## src/rtl/alu_arb_pkg.sv

```systemverilog
// Shared types and encodings for the two-requester shared-ALU arbiter.
// Holds the FSM states, ALU op-codes, NZVC bit indices and the latched-operation record.
package alu_arb_pkg;

  typedef enum logic [1:0] {
    IDLE = 2'd0,
    EXEC = 2'd1,
    RESP = 2'd2
  } state_e;

  localparam logic [2:0] OP_PASS = 3'b000;
  localparam logic [2:0] OP_ADD  = 3'b010;
  localparam logic [2:0] OP_SUB  = 3'b011;
  localparam logic [2:0] OP_AND  = 3'b100;
  localparam logic [2:0] OP_OR   = 3'b101;
  localparam logic [2:0] OP_XOR  = 3'b110;

  localparam int FLAG_N = 3;
  localparam int FLAG_Z = 2;
  localparam int FLAG_V = 1;
  localparam int FLAG_C = 0;

  typedef struct packed {
    logic [63:0] a;
    logic [63:0] b;
    logic [2:0]  op;
    logic        sf;
    logic        id;
  } op_t;

  function automatic logic op_legal(input logic [2:0] op);
    case (op)
      OP_PASS, OP_ADD, OP_SUB, OP_AND, OP_OR, OP_XOR: return 1'b1;
      default:                                         return 1'b0;
    endcase
  endfunction

endpackage

```

## src/rtl/alu_arbiter_rr.sv

```systemverilog
// Two-input round-robin grant: a lone requester wins outright, a tie goes to rr_ptr.
// Purely combinational, zero latency; no backpressure of its own.
module rr_arbiter2 (
  input  logic [1:0] req,
  input  logic       rr_ptr,
  output logic [1:0] gnt
);

  always_comb begin
    gnt = 2'b00;
    case (req)
      2'b01:   gnt = 2'b01;
      2'b10:   gnt = 2'b10;
      2'b11:   gnt = rr_ptr ? 2'b10 : 2'b01;
      default: gnt = 2'b00;
    endcase
  end

endmodule

```

## src/rtl/alu_arbiter.sv

```systemverilog
// Shares one ALU between EX and address-gen: accept, hold operands SETTLE_CYCLES, capture, respond.
// Response after SETTLE_CYCLES edges; rsp held until rsp_ready, and no accepts outside IDLE.
module alu_arbiter
  import alu_arb_pkg::*;
#(
  parameter int unsigned SETTLE_CYCLES = 1
) (
  input  logic             clk,
  input  logic             reset_n,
  input  logic [1:0]       req_valid,
  output logic [1:0]       req_ready,
  input  logic [1:0][63:0] req_a,
  input  logic [1:0][63:0] req_b,
  input  logic [1:0][2:0]  req_op,
  input  logic [1:0]       req_sf,
  output logic [63:0]      alu_a,
  output logic [63:0]      alu_b,
  output logic [2:0]       alu_cntrl,
  input  logic [63:0]      alu_result,
  input  logic [3:0]       alu_flags,
  output logic             rsp_valid,
  output logic             rsp_id,
  output logic [63:0]      rsp_result,
  input  logic             rsp_ready,
  output logic [3:0]       flags
);

  if (SETTLE_CYCLES < 1 || SETTLE_CYCLES > 15) begin : g_bad_settle
    $error("alu_arbiter: SETTLE_CYCLES must be in 1..15");
  end

  localparam logic [3:0] SETTLE_LD = 4'(SETTLE_CYCLES);

  state_e      state_q, state_d;
  logic        rr_ptr_q, rr_ptr_d;
  logic [3:0]  cnt_q, cnt_d;
  op_t         op_q, op_d;
  logic        rsp_valid_q, rsp_valid_d;
  logic [63:0] rsp_result_q, rsp_result_d;
  logic [3:0]  flags_q, flags_d;

  logic [1:0]  gnt;
  logic        gnt_id;
  logic        accept;

  rr_arbiter2 u_rr_arbiter2 (
    .req    (req_valid),
    .rr_ptr (rr_ptr_q),
    .gnt    (gnt)
  );

  assign gnt_id    = gnt[1];
  // Gating with reset_n keeps req_ready low while reset is still being applied.
  assign req_ready = (reset_n && state_q == IDLE) ? gnt : 2'b00;
  assign accept    = |(req_valid & req_ready);

  always_comb begin
    state_d      = state_q;
    rr_ptr_d     = rr_ptr_q;
    cnt_d        = cnt_q;
    op_d         = op_q;
    rsp_valid_d  = rsp_valid_q;
    rsp_result_d = rsp_result_q;
    flags_d      = flags_q;
    case (state_q)
      IDLE: begin
        if (accept) begin
          state_d  = EXEC;
          rr_ptr_d = ~gnt_id;
          cnt_d    = SETTLE_LD;
          op_d     = '{a: req_a[gnt_id], b: req_b[gnt_id], op: req_op[gnt_id],
                       sf: req_sf[gnt_id], id: gnt_id};
        end
      end
      EXEC: begin
        cnt_d = cnt_q - 4'd1;
        if (cnt_q == 4'd1) begin
          state_d      = RESP;
          rsp_valid_d  = 1'b1;
          // Illegal op-codes still respond, but with a zero result and no flag update.
          rsp_result_d = op_legal(op_q.op) ? alu_result : 64'd0;
          if (op_legal(op_q.op) && op_q.sf) begin
            flags_d = alu_flags;
          end
        end
      end
      RESP: begin
        if (rsp_ready) begin
          state_d     = IDLE;
          rsp_valid_d = 1'b0;
        end
      end
      default: state_d = IDLE;
    endcase
  end

  always_ff @(posedge clk) begin
    if (!reset_n) begin
      state_q      <= IDLE;
      rr_ptr_q     <= 1'b0;
      cnt_q        <= 4'd0;
      op_q         <= '0;
      rsp_valid_q  <= 1'b0;
      rsp_result_q <= 64'd0;
      flags_q      <= 4'd0;
    end else begin
      state_q      <= state_d;
      rr_ptr_q     <= rr_ptr_d;
      cnt_q        <= cnt_d;
      op_q         <= op_d;
      rsp_valid_q  <= rsp_valid_d;
      rsp_result_q <= rsp_result_d;
      flags_q      <= flags_d;
    end
  end

  assign alu_a      = op_q.a;
  assign alu_b      = op_q.b;
  assign alu_cntrl  = op_q.op;
  assign rsp_valid  = rsp_valid_q;
  assign rsp_id     = op_q.id;
  assign rsp_result = rsp_result_q;
  assign flags      = flags_q;

endmodule
```

## config.mk

```make
export PLATFORM = asap7
export DESIGN_NAME = alu_arbiter
export DESIGN_NICKNAME = d
export VERILOG_FILES = /design/src/rtl/alu_arb_pkg.sv /design/src/rtl/alu_arbiter_rr.sv /design/src/rtl/alu_arbiter.sv
export SDC_FILE = /design/constraint.sdc
export NUM_CORES = 1
export LEC_CHECK = 0
export BUFFER_PORTS_ARGS = -buffer_cell BUFx2_ASAP7_75t_R
export CORE_UTILIZATION = 40
export CORNER = TC
export CTS_CLUSTER_SIZE = 24
export DETAILED_ROUTE_END_ITERATION = 6
export GPL_TIMING_DRIVEN = 1
export MAX_ROUTING_LAYER = M5
export PLACE_DENSITY = 0.78
export SYNTH_ARGS = -nofsm -noshare
export SYNTH_HDL_FRONTEND = slang
export SYNTH_SLANG_ARGS = --single-unit
```

## constraint.sdc

```tcl
# times in ps, capacitances in fF
create_clock -name clk -period 575 [get_ports clk]
set_clock_uncertainty 10 [all_clocks]
set_input_delay 143.75 -clock clk [delete_from_list [all_inputs] [get_ports clk]]
set_output_delay 143.75 -clock clk [all_outputs]
set_load 2 [all_outputs]
```

==> flow_metrics.py, run 1 <==
metrics = {
    "global_route": {
        "track_usage_pct": 13.99,
        "grt_pass1_wl_microns": 5913,
        "gr-total-overflow": 0,
        "grt_pass1_vias": 11150,
        "grt_max_degree": 132,
    },
    "synthesis": {
        "synth_nets": 1498,
        "synth_warnings": 1,
        "synthArstFlopShare_pct": 0,
        "ys_ff_latch": 209,
        "synth_top_area_share_pct": 43.88,
        "synth_most_common_cell": "BUFx2",
        "yosysSeqAreaShare_pct": 43.88,
        "synthTopCellsByArea": "DFFHQNx1 (44%), AO32x1 (13%), BUFx2 (11%)",
        "synth_cells": 1161,
        "synth_cell_types": 23,
        "avgSynthCellArea_sq_um": 0.1196,
        "synth_area_sq_um": 138.9,
        "synth-main-ff-cell": "DFFHQNx1",
        "synth_top_area_cell": "DFFHQNx1",
        "synth_common_cells": "BUFx2 (218), INVx1 (210), DFFHQNx1 (209), AO21x1 (176), AO32x1 (159)",
    },
    "critical_path": {
        "end_kind": "primary output",
        "critical_path_arrival_ps": 307,
        "crit_chain": "BUFx4 -> AND3x4 -> OA211x2 -> BUFx2",
        "critPathMaxFanout": 43,
        "slowest_delay_ps": 48,
        "path_buf_inv": 2,
        "crit_family": "buffers and inverters",
        "worstPathRequired_ps": 421,
        "cp-start-kind": "input port",
        "r2r_start": "state_q[0]",
        "critical_path_class": "input port to primary output",
        "crit_start": "reset_n",
        "critPathSlowestCell": "AND3x4",
    },
    "drt": {
        "routedWlPerCell_microns": 2.396,
        "highest_layer": "M5",
        "via_per_inst": 7.164,
        "drt-m2-wl_microns": 1284,
        "wl_m3_microns": 1581,
        "wl_m4_microns": 743,
        "num_vias": 11960,
        "drc_errors": 0,
        "ant_nets": 0,
        "drt-initial-drc-count": 311,
        "drt-pass1-iter-count": 4,
        "wl_microns": 3999,
    },
    "sta": {
        "slew_headroom_pct": -8.010,
        "tightest_slew_ps": 345.6,
        "hold_viol": 0,
        "max_freq_mhz": 2169,
        "layout_min_cycle_time_ps": 461.1,
        "layout_setup_ws_ps": 113.9,
        "fin_tns_setup_ps": 0,
        "fin_crit_sh_pct": 80.19,
        "setup_viol": 0,
        "maxSlewViolCount": 31,
        "rsz0062_at_grt": "false",
    },
    "finish": {
        "seq_area_sq_um": 60.94,
        "design_area_sq_um": 173.1,
        "fillCellCount": 1687,
        "multi_input_area_sq_um": 51.88,
        "diodes": 0,
        "syn_to_final_growth_pct": 24.62,
        "final_core_util_pct": 50.75,
        "drive_gt1_share_pct": 49.18,
        "fin_nets": 1853,
    },
    "floorplan": {
        "die_x_microns": 20.63,
        "start_util_pct": 40.72,
        "core_sq_um": 341.1,
        "num_rows": 68,
        "die_h_microns": 20.63,
        "pin_count": 540,
        "die_area_sq_um": 425.7,
    },
    "clock_network": {
        "cts_made_buffers": 26,
        "postCtsSetupBuffers": 0,
        "ctsResizeCount": 0,
        "clk_pin_slew_ps": 16,
        "postCtsHoldBufs": 0,
        "clock-sinks": 209,
        "clockBufferDepth": 3,
        "cts_tree": "built",
        "cts-root-buf": "BUFx4",
        "clk_latency_ps": 99,
        "h-tree-depth": 1,
    },
    "power_and_ir_drop": {
        "power_density_mw_per_mm2": 6551,
        "p_leak_nw": 160.2,
        "total_power_mw": 1.134,
        "peakVddDrop_mv": 1.602,
    },
    "status": {
        "status": "finished, violations left",
        "violations": "max-slew violations",
    },
    "place": {
        "postPlaceCellArea_sq_um": 166.5,
        "post-dp-hpwl_microns": 2972,
        "port_buffers": 539,
        "place_congestion": 0.7017,
        "place_ws_ps": 99.72,
    },
    "job": {
        "maxCapViolCount": 0,
    },
    "worst_hold_path": {
        "min-delay-start": "req_b[120]",
        "holdCritPathClass": "input port to register",
    },
}
cell type report:
class,instances,share of cell area (%)
multi-input cells,518,29.97
flip-flops and latches,209,35.21
well taps,136,2.291
inverters,210,5.307
repair buffers,551,23.43
clock buffers,45,3.791
cells by family after synthesis:
group,count (synthesis),share of synthesized area [%]
flip-flops,209,43.88
XOR/XNOR,1,0.1155
AO/OA/AOI/OAI,391,29.12
AND/OR/NAND/NOR,126,8.115
buffers and inverters,434,18.77
layer usage:
layer	up-vias	global-route usage, %
M7	-	-
M6	0	-
M5	0	6.157
M4	350	7.271
M3	1191	18.06
M2	5868	22.24
M1	4548	-
cell usage in the layout (no fill, tap or decap), types with 3 or more instances in the layout:
cell type and n:
BUFx2 545, INVx1 210, DFFHQNx1 209, AO21x1 176, AO32x1 159, AND2x2 105
OA211x2 46, BUFx8 24, BUFx3 9, BUFx4f 8, OR3x1 6, AOI21x1 5
AND3x1 4, BUFx4 4, NOR2x1 3, OA21x2 3, BUFx10 3, BUFx6f 3
per-stage QoR:
step / hold WS (ps) / instances
2_1_floorplan: 64.29 / 1161
3_5_place_dp: 59.97 / 1624
4_1_cts: 51.20 / 1669
3_3_place_gp: 59.58 / 1624
6_report: 54.65 / 1669
5_1_grt: 46.51 / 1669
report_power, final:
group	switching, mW	internal [mW]	leakage, nW
registers	0.0133	0.493	46.8
logic	0.128	0.135	105
clock network	0.156	0.208	8.58
total	0.297	0.836	160
path summary, 6_finish.rpt:
| kind | to | slack, ps | cells after the start |
|---|---|---|---|
| worst min register to register | rsp_id | 60 | 2 |
| worst max-delay path | req_ready[0] | 114 | 4 |
| worst min-delay path | alu_b[56] | 55 | 2 |
| worst max register to register | alu_a[51] | 177 | 5 |
sequential cells by signal, summed over array words and instances (netlist names):
register	cells
alu_a	64
alu_b	64
rsp_result	64
cnt_q	4
flags	4
alu_cntrl	3
state_q	2
op_q	1
rr_ptr_q	1
rsp_id	1
rsp_valid	1
No activity file was read; power rests on OpenSTA's default activity.
==> run 2: changes to the inputs <==
Settings changed: PLACE_DENSITY 0.78 to 0.81.
Clock period 575 ps to 385 ps, I/O delays scaled along.
==> run 2 against run 1 <==
  * The run now ends clean
  * Design area up 3.7%
  * Non-clock buffer count up 74
  * Critical endpoint unchanged
  * Worst setup slack worse by 100 ps
  * Hold slack worse by 46 ps
  * Sequential power up 49%
==> flow_metrics.py, run 2 (synthesis results as in run 1) <==
metrics = {
    "place": {
        "post-dp-hpwl_microns": 2989,
        "placed_cells": 1627,
        "place_congestion": 0.6954,
        "port_buffers": 539,
        "postPlaceCellArea_sq_um": 167.5,
    },
    "power_and_ir_drop": {
        "power_density_mw_per_mm2": 9573,
        "peakVddDrop_mv": 3.072,
        "p_leak_nw": 167.9,
    },
    "finish": {
        "fin_nets": 1927,
        "syn_to_final_growth_pct": 29.21,
        "mostFrequentLayoutCell": "BUFx2",
        "design_area_sq_um": 179.5,
        "layout.cells.non_filler": 1744,
        "drive_gt1_share_pct": 51.62,
        "final_cell_mix": "BUFx2 (613), INVx1 (210), DFFHQNx1 (208)",
        "diodes": 0,
    },
    "worst_hold_path": {
        "min-delay-start": "alu_result[23]",
        "holdCritPathClass": "input port to register",
    },
    "sta": {
        "holdWs_ps": 8.473,
        "slew_headroom_pct": 13.73,
        "tightest_slew_ps": 276.1,
        "fin_crit_sh_pct": 96.67,
        "hold_viol": 0,
        "setup_viol": 0,
        "max_freq_mhz": 2687,
        "fin_tns_setup_ps": 0,
        "rsz0062_at_grt": "true",
        "layout_min_cycle_time_ps": 372.2,
        "maxSlewViolCount": 0,
    },
    "critical_path": {
        "cp-start-kind": "register",
        "critical_path_arrival_ps": 266,
        "critPathMaxFanout": 6,
        "critical_path_class": "register to primary output",
        "worstPathRequired_ps": 279,
        "r2r_start": "state_q[0]",
        "crit_start": "state_q[0]",
        "end_kind": "primary output",
    },
    "global_route": {
        "gr-total-overflow": 0,
        "grt_pass1_vias": 11150,
        "grt_pass1_wl_microns": 5976,
        "track_usage_pct": 14.11,
        "grt_max_degree": 140,
    },
    "floorplan": {
        "core_sq_um": 341.1,
        "num_rows": 68,
        "die_h_microns": 20.63,
        "die_area_sq_um": 425.7,
        "die_x_microns": 20.63,
        "start_util_pct": 40.72,
        "pin_count": 540,
    },
    "clock_network": {
        "clk_latency_ps": 99,
        "clock-sinks": 209,
        "h-tree-depth": 1,
        "cts-root-buf": "BUFx4",
        "clockBufferDepth": 3,
        "cts_tree": "built",
        "cts_made_buffers": 26,
        "clk_pin_slew_ps": 16,
    },
    "drt": {
        "routedWlPerCell_microns": 2.377,
        "drt-initial-drc-count": 390,
        "drc_errors": 0,
        "wl_microns": 4146,
        "num_vias": 12400,
        "via_per_inst": 7.110,
        "drt-pass1-iter-count": 4,
        "ant_nets": 0,
    },
    "status": {
        "status": "completed",
    },
    "job": {
        "maxCapViolCount": 0,
    },
}
==> run 2: where the power goes <==
part	total (mW)	internal (mW)	switching, mW
logic	0.411	0.214	0.198
registers	0.756	0.737	0.0194
clock network	0.550	0.313	0.237
total	1.72	1.26	0.454
==> run 2: worst paths after layout <==
| check | endpoint | slack [ps] | cells after the start |
|---|---|---|---|
| max reg2reg | alu_b[6] | 43 | 6 |
| min reg2reg | rsp_id | 58 | 2 |
| min | rsp_result[23] | 8 | 2 |
| max | req_ready[0] | 13 | 3 |
==> run 2: cell type report <==
class                      count  area (sq um)
fill                        1554         161.6
sequential                   209         60.96
multi-input combinational    518         51.88
timing repair buffer         625         46.82
inverter                     210         9.185
clock buffer                  45         6.561
tap                          136         3.966
clock inverter                 1        0.1021
==> run 2: critical path: stages (launching register included) <==
cell	delay, ps
DFFHQNx2	62
AND3x4	36
OA211x2	45
BUFx6f	21
==> run 2: repair_timing <==
action,CTS,global route
endpoints found under the setup margin,1,1
pin swaps,0,2
resized for setup,1,2
setup buffers,2,2
hold endpoints to repair,0,67
hold buffers,0,67
==> run 2: stage by stage <==
| stage | worst slack, ps | total power, mW | utilization, % |
|---|---|---|---|
| 3_3_place_gp | 46.52 | 1.168 | 49.11 |
| 6_report | 12.84 | 1.718 | 52.62 |
| 4_1_cts | 4.910 | 1.708 | 51.12 |
| 2_1_floorplan | 40.10 | 1.079 | - |
| 5_1_grt | -0.8647 | 1.764 | 52.62 |
| 3_5_place_dp | 45.88 | 1.172 | 49.11 |
==> run 2: metal layers <==
metal,global-route usage (%),vias up,part of all wire [%],wire length (microns)
M1,-,4697,-,-
M2,22.14,6125,32,1324
M3,18.97,1276,42,1744
M4,7.461,302,18,752
M5,5.372,0,7.8,325
M6,-,0,0,0
M7,-,-,0,0
==> run 3: changes to the inputs <==
Settings changed: CORE_ASPECT_RATIO set to 0.9, PLACE_DENSITY 0.81 to 0.74.
==> run 3 against run 2 <==
  * Register-to-register slack improved by 11 ps
  * First-iteration DRC count fell by 1.0%
  * Worst setup slack barely moved
  * Combinational power rose by 1%
  * Non-clock buffer count rose by 25
  * Clock-buffer cell count did not move
  * Critical path depth did not move
  * Global-route usage rose by 0.23 points
  * Die area barely moved
==> flow_metrics.py, run 3 (synthesis results as in run 1) <==
metrics = {
    "drt": {
        "drc_errors": 0,
        "drt-initial-drc-count": 386,
        "wl_m3_microns": 1737,
        "via_per_inst": 7.044,
        "drt-pass1-iter-count": 5,
        "wl_microns": 4207,
        "wl_m4_microns": 752,
        "ant_nets": 0,
        "routedWlPerCell_microns": 2.385,
        "num_vias": 12430,
        "drt-m2-wl_microns": 1411,
    },
    "critical_path": {
        "end_kind": "primary output",
        "critPathMaxFanout": 8,
        "cp-start-kind": "register",
        "worstPathRequired_ps": 279,
        "critical_path_arrival_ps": 266,
        "critical_path_class": "register to primary output",
        "reg2reg_depth": 5,
    },
    "sta": {
        "fin_tns_setup_ps": 0,
        "rsz0062_at_grt": "true",
        "slew_headroom_pct": 15.61,
        "tightest_slew_ps": 270.1,
        "setup_viol": 0,
        "holdWs_ps": 6.762,
        "fin_crit_sh_pct": 96.68,
        "hold_viol": 0,
        "max_freq_mhz": 2687,
        "maxSlewViolCount": 0,
        "layout_min_cycle_time_ps": 372.2,
    },
    "finish": {
        "syn_to_final_growth_pct": 30.60,
        "drive_gt1_share_pct": 52.33,
        "mostFrequentLayoutCell": "BUFx2",
        "final_core_util_pct": 52.73,
        "fin_nets": 1952,
        "diodes": 0,
        "final_cell_mix": "BUFx2 (629), INVx1 (210), DFFHQNx1 (209)",
    },
    "clock_network": {
        "clock-sinks": 209,
        "cts-root-buf": "BUFx4",
        "h-tree-depth": 1,
        "clk_pin_slew_ps": 17,
        "clockBufferDepth": 3,
        "clk_latency_ps": 102,
        "cts_tree": "built",
        "cts_made_buffers": 26,
    },
    "floorplan": {
        "num_rows": 65,
        "die_area_sq_um": 425.8,
        "die_h_microns": 19.68,
        "core_sq_um": 344.0,
        "start_util_pct": 40.37,
        "die_x_microns": 21.64,
        "pin_count": 540,
    },
    "global_route": {
        "grt_pass1_wl_microns": 6008,
        "track_usage_pct": 14.33,
        "grt_max_degree": 154,
        "grt_pass1_vias": 11200,
        "gr-total-overflow": 0,
    },
    "power_and_ir_drop": {
        "peakVddDrop_mv": 2.473,
        "p_leak_nw": 170.0,
        "total_power_mw": 1.763,
        "power_density_mw_per_mm2": 9720,
    },
    "job": {
        "maxCapViolCount": 0,
    },
    "place": {
        "post-dp-hpwl_microns": 3043,
        "port_buffers": 539,
        "place_congestion": 0.6872,
    },
    "worst_hold_path": {
        "holdCritPathClass": "input port to register",
        "hold_path_depth": 2,
    },
    "status": {
        "status": "completed",
    },
}
==> run 3: stage by stage <==
step | instances | cell area (sq um) | worst slack (ps)
2_1_floorplan | 1161 | 138.9 | 40.10
3_3_place_gp | 1625 | 167.2 | 40.23
3_5_place_dp | 1625 | 167.2 | 34.95
4_1_cts | 1674 | 174.7 | 2.840
5_1_grt | 1764 | 181.4 | -0.5326
6_report | 1764 | 181.4 | 12.80
==> run 3: path summary, 6_finish.rpt <==
kind         slack [ps]              to  startpoint
min reg2reg          58          rsp_id      rsp_id
max reg2reg          54  rsp_result[48]  state_q[1]
max                  13    req_ready[0]  state_q[1]
min                   7       alu_b[62]  req_b[126]
==> run 3: where the power goes <==
| group | switching, mW | internal, mW |
|---|---|---|
| Combinational | 0.200 | 0.215 |
| Clock | 0.241 | 0.351 |
| Sequential | 0.0191 | 0.737 |
| Total | 0.460 | 1.30 |
==> run 3: worst max-delay path, cell delays in order (launching register included) <==
cell      delay [ps]
DFFHQNx1          57
AND3x4            39
OA211x2           45
BUFx6f            21
==> run 3: layout make-up <==
cell class                      count  area, sq um
Fill cell                        1655        162.6
Inverter                          210        9.185
Multi-Input combinational cell    518        51.88
Sequential cell                   209        60.94
Clock inverter                      2       0.1458
Clock buffer                       45        7.130
Tap cell                          130        3.791
Timing Repair Buffer              650        48.32
==> run 3: per-layer routing <==
layer  vias to the layer above  global-route usage [%]  share of wire (%)
M4                         325                   7.272                 18
M2                        6141                   24.08                 34
M5                           0                   4.490                7.2
M7                           -                       -                  0
M6                           0                       -                  0
M3                        1211                   18.96                 41
M1                        4748                       -                  -
==> run 3: what timing repair did <==
item | CTS | global route
endpoints found under the setup margin | 1 | 1
pin swaps | 0 | 2
resized for setup | 0 | 3
gates cloned | 0 | 0
setup buffers | 2 | 3
endpoints found under the hold margin | 0 | 87
hold buffers | 0 | 87
